--- src/rtl/simon_pkg.sv ---
// Shared types and defaults for the Simon game datapath (sequence ROM, player, input checker).
package simon_pkg;

  typedef logic [1:0] color_t;

  typedef enum logic [2:0] {
    ST_IDLE  = 3'd0,
    ST_FETCH = 3'd1,
    ST_LATCH = 3'd2,
    ST_ON    = 3'd3,
    ST_OFF   = 3'd4,
    ST_DONE  = 3'd5
  } player_state_t;

  // Default step timing at 50 MHz: 0.5 s lit, 0.25 s dark, ~500 Hz base tone.
  localparam int DEF_ON_CYCLES  = 25_000_000;
  localparam int DEF_OFF_CYCLES = 12_500_000;
  localparam int DEF_CNT_W      = 26;
  localparam int DEF_TONE_DIV   = 50_000;

  function automatic logic [3:0] onehot4(input color_t c);
    return 4'b0001 << c;
  endfunction

endpackage

--- src/rtl/step_timer.sv ---
// Loadable down-counter; zero_o is high while the count sits at 0.
module step_timer #(
  parameter int CNT_W = 26
) (
  input  logic             clk,
  input  logic             rst,
  input  logic             load_i,
  input  logic [CNT_W-1:0] load_val_i,
  output logic             zero_o
);

  logic [CNT_W-1:0] count_q, count_d;

  always_comb begin
    count_d = count_q;
    if (load_i) begin
      count_d = load_val_i;
    end else if (count_q != '0) begin
      count_d = count_q - CNT_W'(1);
    end
  end

  always_ff @(posedge clk or posedge rst) begin
    if (rst) begin
      count_q <= '0;
    end else begin
      count_q <= count_d;
    end
  end

  assign zero_o = (count_q == '0);

endmodule

--- src/rtl/sequence_player.sv ---
// Simon playback controller: walks sequence_rom and flashes one LED per step.
// Optional speaker tone is built when SEQUENCE_PLAYER_TONE_EN is defined.
module sequence_player
  import simon_pkg::*;
#(
  parameter int DEPTH      = 16,
  parameter int ADDR_W     = 4,
  parameter int ON_CYCLES  = DEF_ON_CYCLES,
  parameter int OFF_CYCLES = DEF_OFF_CYCLES,
  parameter int CNT_W      = DEF_CNT_W,
  parameter int TONE_DIV   = DEF_TONE_DIV
) (
  input  logic              clk,
  input  logic              rst,
  input  logic              start,
  input  logic [ADDR_W:0]   length,
  output logic [ADDR_W-1:0] rd_addr,
  input  logic [1:0]        rd_data,
  output logic [3:0]        led,
  output logic              tone,
  output logic              busy,
  output logic              done,
  output player_state_t     dbg_state_o,
  output color_t            dbg_color_o
);

  localparam int LEN_W = ADDR_W + 1;

  if (ON_CYCLES < 1 || OFF_CYCLES < 1 || TONE_DIV < 1) begin : g_param_check
    $error("sequence_player: ON_CYCLES, OFF_CYCLES and TONE_DIV must be >= 1");
  end

  player_state_t     state_q, state_d;
  logic [LEN_W-1:0]  len_q, len_d, len_clamped;
  logic [ADDR_W-1:0] idx_q, idx_d;
  logic [ADDR_W-1:0] rd_addr_q, rd_addr_d;
  logic [3:0]        led_q, led_d;
  color_t            color_q, color_d;
  logic              timer_load;
  logic [CNT_W-1:0]  timer_val;
  logic              timer_zero;

  assign len_clamped = (length > LEN_W'(DEPTH)) ? LEN_W'(DEPTH) : length;

  step_timer #(.CNT_W(CNT_W)) u_step_timer (
    .clk        (clk),
    .rst        (rst),
    .load_i     (timer_load),
    .load_val_i (timer_val),
    .zero_o     (timer_zero)
  );

  always_ff @(posedge clk or posedge rst) begin
    if (rst) begin
      state_q <= ST_IDLE;
    end else begin
      state_q <= state_d;
    end
  end

  always_comb begin
    state_d    = state_q;
    len_d      = len_q;
    idx_d      = idx_q;
    rd_addr_d  = rd_addr_q;
    led_d      = led_q;
    color_d    = color_q;
    timer_load = 1'b0;
    timer_val  = '0;
    unique case (state_q)
      ST_IDLE: begin
        if (start) begin
          len_d = len_clamped;
          if (len_clamped == '0) begin
            state_d = ST_DONE;
          end else begin
            idx_d     = '0;
            rd_addr_d = '0;
            state_d   = ST_FETCH;
          end
        end
      end
      ST_FETCH: state_d = ST_LATCH;
      ST_LATCH: begin
        // rd_data now reflects the address presented during FETCH.
        color_d    = rd_data;
        led_d      = onehot4(rd_data);
        timer_load = 1'b1;
        timer_val  = CNT_W'(ON_CYCLES - 1);
        state_d    = ST_ON;
      end
      ST_ON: begin
        if (timer_zero) begin
          led_d      = 4'b0000;
          timer_load = 1'b1;
          timer_val  = CNT_W'(OFF_CYCLES - 1);
          state_d    = ST_OFF;
        end
      end
      ST_OFF: begin
        if (timer_zero) begin
          if ({1'b0, idx_q} + LEN_W'(1) == len_q) begin
            state_d = ST_DONE;
          end else begin
            idx_d     = idx_q + ADDR_W'(1);
            rd_addr_d = rd_addr_q + ADDR_W'(1);
            state_d   = ST_FETCH;
          end
        end
      end
      ST_DONE: state_d = ST_IDLE;
      default: state_d = ST_IDLE;
    endcase
  end

  always_comb begin
    busy = (state_q != ST_IDLE);
    done = (state_q == ST_DONE);
  end

  always_ff @(posedge clk or posedge rst) begin
    if (rst) begin
      len_q     <= '0;
      idx_q     <= '0;
      rd_addr_q <= '0;
      led_q     <= 4'b0000;
      color_q   <= 2'b00;
    end else begin
      len_q     <= len_d;
      idx_q     <= idx_d;
      rd_addr_q <= rd_addr_d;
      led_q     <= led_d;
      color_q   <= color_d;
    end
  end

  assign rd_addr     = rd_addr_q;
  assign led         = led_q;
  assign dbg_state_o = state_q;
  assign dbg_color_o = color_q;

`ifdef SEQUENCE_PLAYER_TONE_EN
  logic [31:0] div_q, div_d, half_period;
  logic        tone_q, tone_d;

  assign half_period = 32'(TONE_DIV) * (32'(color_q) + 32'd1);

  // Divider only runs while staying in ON, so it restarts from 0 on every ON entry.
  always_comb begin
    div_d  = '0;
    tone_d = 1'b0;
    if (state_q == ST_ON && state_d == ST_ON) begin
      if (div_q == half_period - 32'd1) begin
        div_d  = '0;
        tone_d = ~tone_q;
      end else begin
        div_d  = div_q + 32'd1;
        tone_d = tone_q;
      end
    end
  end

  always_ff @(posedge clk or posedge rst) begin
    if (rst) begin
      div_q  <= '0;
      tone_q <= 1'b0;
    end else begin
      div_q  <= div_d;
      tone_q <= tone_d;
    end
  end

  assign tone = tone_q;
`else
  assign tone = 1'b0;
`endif

endmodule

--- config.mk ---
export PLATFORM = asap7
export DESIGN_NAME = sequence_player
export DESIGN_NICKNAME = d
export VERILOG_FILES = /design/src/rtl/simon_pkg.sv /design/src/rtl/step_timer.sv /design/src/rtl/sequence_player.sv
export SDC_FILE = /design/constraint.sdc
export NUM_CORES = 1
export LEC_CHECK = 0
export ABC_AREA = 1
export BUFFER_PORTS_ARGS = -buffer_cell BUFx2_ASAP7_75t_R
export CORE_UTILIZATION = 43
export CORNER = WC
export DETAILED_ROUTE_END_ITERATION = 6
export PLACE_DENSITY = 0.61
export SYNTH_ARGS = -nofsm -noshare
export SYNTH_HDL_FRONTEND = slang
export SYNTH_SLANG_ARGS = --single-unit
--- constraint.sdc ---
# times in ps, capacitances in fF
create_clock -name clk -period 460 [get_ports clk]
set_clock_uncertainty 10 [all_clocks]
set_input_delay 0 -clock clk [delete_from_list [all_inputs] [get_ports clk]]
set_output_delay 0 -clock clk [all_outputs]
set_load 1 [all_outputs]
==> results of run 1 <==
## layout by cell type, fill, tap and decap left out, drive strengths merged
cell	count
AND2	7
AND3	15
AND4	4
AO21	12
AO22	4
AOI21	12
AOI211	1
AOI22	2
BUF	119
DFFASRHQN	48
INV	56
NAND2	58
NAND3	15
NOR2	38
NOR3	4
OA21	14
OA211	3
OAI21	18
OR3	1
TIEHI	48
TIELO	1
XNOR2	9
XOR2	9
## through the flow
step	worst slack [ps]	TNS (ps)	hold WS (ps)	total power, uW	instances
final	9.63	0	13.6	348	574
after global routing	-3.73	-18.6	10.5	365	574
after CTS	1.46	0	10.0	349	566
after detailed placement	-1.93	-8.47	28.0	286	518
after global placement	2.48	0	27.0	285	518
after floorplan	-21.3	-176	-0.607	252	385
## registers in the layout, summed over array words and instances (netlist names)
name,count
led,4
len_q,5
idx_q,4
dbg_color_o,2
rd_addr,4
u_step_timer.count_q,26
dbg_state_o,3
## power groups by stage
stage | registers [uW] | logic [uW] | clock network, uW
floorplan | 120 | 132 | 0
global placement | 121 | 164 | 0
detailed placement | 121 | 165 | 0
CTS | 117 | 180 | 51.8
global route | 119 | 191 | 54.6
finish | 117 | 180 | 50.5
## worst max-delay path, delay by kind of cell, from the launching register on
| kind | cells | cell delay, ps |
|---|---|---|
| DFF | 1 | 120 |
| and+or+nand+nor | 7 | 226 |
| AOI/OAI and AO/OA | 2 | 67 |
## final timing paths
path | from | end | slack (ps) | depth (start not counted)
worst max-delay path | u_step_timer.count_q[7] | idx_q[2] | 10 | 9
worst min-delay path | rst | idx_q[3] | 14 | 6
worst max register to register | u_step_timer.count_q[7] | idx_q[2] | 10 | 9
worst min register to register | u_step_timer.count_q[25] | u_step_timer.count_q[24] | 75 | 1
max in group asynchronous | rst | u_step_timer.count_q[15] | 329 | 6
min in group clk | length[4] | len_q[2] | 19 | 6
## layout make-up
type / count / area, sq um / area share, %
multi-input combinational: 226 / 25.3 / 42.5
sequential: 48 / 18.2 / 30.5
timing repair buffer: 113 / 8.49 / 14.2
inverter: 54 / 2.51 / 4.21
tap: 76 / 2.22 / 3.72
tie: 49 / 2.14 / 3.60
clock buffer: 6 / 0.569 / 0.954
clock inverter: 2 / 0.160 / 0.269
## timing repair
| action | in CTS | in global routing |
|---|---|---|
| hold buffers | 33 | 0 |
| pin swaps | 5 | 18 |
| cloned | 1 | 0 |
| hold endpoints to repair | 41 | 0 |
| setup endpoints to repair | 9 | 12 |
| gates resized for setup | 0 | 1 |
| setup buffers | 6 | 8 |
## cell families after synthesis
logic type	after synthesis	synth area share, %
AO/OA/AOI/OAI	66	15.7
XOR/XNOR	18	6.18
buffers and inverters	63	6.93
flip-flops	48	39.0
other	2	0.187
AND/OR/NAND/NOR	141	32.0
## metal layers
metal	routed length, microns	part of all wire (%)	up-vias
M3	451	53	95
M4	46	5.4	20
M7	0	0	-
M6	0	0	0
M5	17	2.0	0
M1	-	-	1336
M2	339	40	1808
## cell usage after synthesis (9+ instances only)
cell type,number,area share [%]
NAND3x1,15,5.2
AO21x1,11,2.1
OA21x2,14,3.1
OAI21x1,18,4.5
NOR2x1,33,6.2
NAND2x1,44,8.2
INVx1,47,4.4
XNOR2x2,9,3.1
DFFASRHQNx1,48,39
AOI21x1,12,3.0
XOR2x2,9,3.1
AND3x1,15,2.8
NAND2x2,14,4.4
==> reports/metrics.yaml, run 1 <==
h-tree-depth: 2
gp_congestion: 0.528
nFillCells: 609
grt_max_degree: 30
via_count: 3259
startpoint_type: "register"
hold_violations: 0
ys_seq_area_share_pct: 39.0
swShare_pct: 41.4
die_h_microns: 12.4
grt_util_m4_pct: 1.79
grt_util_m3_pct: 15.9
fmax_mhz: 2220
critPathMaxStageDelay_ps: 120
ys_ff_latch: 48
pwr-share-clk_pct: 14.5
dp_hpwl_microns: 629
p_int_uw: 203
crit_chain: "NAND2x1, NOR2x1, NAND2x2, NOR2x2, AOI21x1, NOR2x2, NAND2x2, OAI21x1, NAND2x2"
min_path_type: "in2async"
n_antenna_cell: 0
outcome: "finished clean"
placed_cell_area_sq_um: 55.2
crit_fanout: 8
gr-usage-all-layers_pct: 7.26
cts_made_buffers: 5
final_core_util_pct: 56.0
relSlewSlack_pct: 38.1
comb_power_share_pct: 51.8
fin_crit_sh_pct: 97.9
finalWirelength_microns: 855
cpMostUsedCell: "NAND2x2"
p_per_area_nw_per_um2: 5840
grt_busiest_layer: "M2"
pwr-share-seq_pct: 33.7
cap_violations: 0
p_switching_uw: 144
power.leakage_uw: 0.668
peakVddDrop_v: 0.00395
clock_latency_ps: 89
core_sq_um: 106
wl_per_cell_microns: 1.49
grt_pass1_wl_microns: 1430
cp_slowest_cell: "DFFASRHQNx1"
grt_pass1_vias: 3140
fin_area_sq_um: 59.6
io_pins: 26
cts.sink_count: 48
synth_warnings: 1
die_x_microns: 12.4
synth.distinct_cells: 30
slew_viol_final: 0
critPathCaptureType: "register"
viasPerCell: 5.68
async_flop_share_pct: 100
drc: 0
synth.avg_cell_area_sq_um: 0.138
cp.arrival_ps: 504
clock-root-buffer: "BUFx2"
overflow: 0
drt-pass1-iter-count: 4
route.antenna.remaining_nets: 0
start_util_pct: 43.9
rsz0062_at_grt: "yes"
dieArea_sq_um: 154
final_nets: 507
worstMarginPinSlew_ps: 198
required_ps: 513
m2_usage_pct: 15.9
path_clk_slew_ps: 73
syn_area_sq_um: 46.7
area_growth_syn_to_layout_pct: 27.6
synth_flop_cell: "DFFASRHQNx1"
synth_cells: 338
drt_iter0_markers: 35
portBuffers: 24
clockBufferDepth: 2
layout-drive-gt1-share_pct: 38.8
rows: 38
finalSetupViolCount: 0
tritoncts: "done"
period_minus_slack_ps: 450
worstSetupPathType: "reg2reg"
No activity file was read; power rests on OpenSTA's default activity.
==> run 2, diff against run 1 <==
--- a/config.mk
+++ b/config.mk
@@ -11,6 +11,7 @@
 export CORNER = WC
 export DETAILED_ROUTE_END_ITERATION = 6
 export PLACE_DENSITY = 0.61
+export REMOVE_ABC_BUFFERS = 1
 export SYNTH_ARGS = -nofsm -noshare
 export SYNTH_HDL_FRONTEND = slang
 export SYNTH_SLANG_ARGS = --single-unit
==> run 2 against run 1 <==
Sequential share of layout area about the same. Cell count down 0.52%. Cell area hardly changed. Worst hold slack got worse by 9.7 ps. Highest routed layer unchanged.
==> reports/metrics.yaml, run 2 (synthesis gave the netlist of run 1 again) <==
outcome: "finished clean"
io_pins: 26  # unchanged
overflow: 0  # unchanged
pwr-share-clk_pct: 13.9  # -0.6 points
holdWs_ps: 3.84  # -9.72 ps
min_path_type: "in2async"
start_util_pct: 43.9  # unchanged
critPathBufInv: 1  # +1
dieArea_sq_um: 154  # unchanged
final_common_cell: "BUFx2"
worstSetupPathType: "reg2reg"
slew_viol_final: 0  # unchanged
drt_iter0_markers: 46  # +31%
crit_family: "simple AND/OR/NAND/NOR gates"
grt_util_m4_pct: 1.58  # -0.21 points
viasPerCell: 5.75  # +1.3%
drt-pass1-iter-count: 4  # unchanged
ff_latch_area_sq_um: 18.2  # unchanged
grt_pass1_vias: 3121  # -0.61%
cts_made_buffers: 5  # unchanged
cp_slowest_cell: "DFFASRHQNx1"
fin_crit_sh_pct: 98.3  # +0.42 points
h-tree-depth: 2  # unchanged
startpoint_type: "register"
core_sq_um: 106  # unchanged
clockBufferDepth: 2  # unchanged
finalWirelength_microns: 846  # -1.1%
rows: 38  # unchanged
swShare_pct: 41.4  # +0.050 points
peakVddDrop_v: 0.00418  # +5.6%
p_per_area_nw_per_um2: 5750  # -1.6%
grt_util_m3_pct: 14.7  # -1.2 points
total_power_uw: 343  # -1.5%
clock-root-buffer: "BUFx2"
critPathCaptureType: "register"
multi_input_area_sq_um: 25.6  # +1.3%
top_regs: "u_step_timer.count_q (26), len_q (5)"
gp_congestion: 0.522  # -1.2%
finalSetupViolCount: 0  # unchanged
fin_area_sq_um: 59.7  # about the same
worstMarginPinSlew_ps: 159  # -38.8 ps
portBuffers: 24  # unchanged
comb_power_share_pct: 52.1  # +0.3 points
dp_hpwl_microns: 627  # -0.37%
grt_pass1_wl_microns: 1380  # -3.7%
wl_per_cell_microns: 1.48  # -0.53%
crit_fanout: 8  # unchanged
die_h_microns: 12.4  # unchanged
crit_chain: "NAND2x1, NOR2x1, NAND2x1, NOR2x1, AOI21x1, BUFx3, NOR3x2, NAND3x1, NAND2x2"
top_register: "u_step_timer.count_q"
rsz0062_at_grt: "yes"
route.antenna.remaining_nets: 0  # unchanged
pwr-share-seq_pct: 34.1  # +0.4 points
grt_max_degree: 27  # -10%
relSlewSlack_pct: 50.3  # +12 points
tritoncts: "done"
placed_cell_area_sq_um: 55.2  # about the same
p_switching_uw: 142  # -1.4%
layout_common_cells: "BUFx2, DFFASRHQNx1, TIEHIx1"
die_x_microns: 12.4  # unchanged
grt_busiest_layer: "M2"
final_nets: 504  # -0.59%
period_minus_slack_ps: 452  # +1.92 ps
drc: 0  # unchanged
gr-usage-all-layers_pct: 6.87  # -0.39 points
nFillCells: 616  # +1.1%
n_antenna_cell: 0  # unchanged
critPathMaxStageDelay_ps: 113  # -6 ps
required_ps: 533  # +20 ps
power.leakage_uw: 0.667  # -0.13%
cts.sink_count: 48  # unchanged
hold_violations: 0  # unchanged
largest_reg_flops: 26  # unchanged
via_count: 3284  # +0.77%
cp.arrival_ps: 525  # +22 ps
p_int_uw: 200  # -1.6%
cap_violations: 0  # unchanged
layout-drive-gt1-share_pct: 38.8  # about the same
fmax_mhz: 2210  # -0.43%
path_clk_slew_ps: 67  # -5 ps
area_growth_syn_to_layout_pct: 27.8  # about the same
m2_usage_pct: 15.6  # -0.35 points
clock_latency_ps: 84  # -4 ps
run 2: changes by cell type in the layout (fill, tap and decap cells not counted), sizes merged:
cell / previous run / this run
BUF: 119 / 118
INV: 56 / 54
run 2: cell type report:
type / instances / area share [%]
Clock buffer: 8 / 1.15
Inverter: 54 / 4.20
Multi-Input combinational cell: 226 / 43.0
Sequential cell: 48 / 30.5
Tap cell: 76 / 3.71
Tie cell: 49 / 3.59
Timing Repair Buffer: 110 / 13.9
run 2: routing by layer:
layer	routed length (microns)	share of wire, %
M7	0	0
M4	41	4.8
M6	0	0
M3	433	51
M2	342	40
M5	28	3.3
run 2: worst register-to-register path, stage by stage, from the launching register on:
cell and delay (ps):
DFFASRHQNx1 113, NAND2x1 34, NOR2x1 28, NAND2x1 32, NOR2x1 38, AOI21x1 37
BUFx3 42, NOR3x2 43, NAND3x1 58, NAND2x2 18
run 2: power groups by stage:
stage	clock network (uW)	logic (uW)	registers, uW
final	47.5	179	117
after global routing	51.6	189	118
after CTS	48.8	172	118
after detailed placement	0	162	121
after global placement	0	161	121
after floorplan	0	121	124
run 2: final timing paths:
kind,depth (start not counted),slack (ps),from,end
worst max-delay path,9,8,u_step_timer.count_q[17],rd_addr[2]
worst min-delay path,5,4,rst,u_step_timer.count_q[8]
worst max register to register,9,8,u_step_timer.count_q[17],rd_addr[2]
worst min register to register,1,77,u_step_timer.count_q[25],u_step_timer.count_q[24]
max in group asynchronous,5,373,rst,dbg_state_o[0]
min in group clk,5,5,rd_data[1],dbg_color_o[1]
run 2: timing repair:
action,4_1_cts,5_1_grt
setup buffers,2,14
resized for setup,2,7
endpoints found under the hold margin,34,4
gates cloned,1,0
hold buffers,24,3
endpoints found under the setup margin,12,26
pin swaps,3,24
run 2: metrics by stage:
| stage | instances | util [%] | setup TNS [ps] | setup WS, ps |
|---|---|---|---|---|
| after CTS | 554 | 54.5 | 0 | 0.853 |
| after global placement | 519 | 51.9 | 0 | 0.708 |
| after detailed placement | 519 | 51.9 | 0 | 0.839 |
| after global routing | 571 | 56.1 | -20.1 | -4.12 |
| final | 571 | 56.1 | 0 | 7.70 |
| after floorplan | 376 | - | -343 | -27.2 |
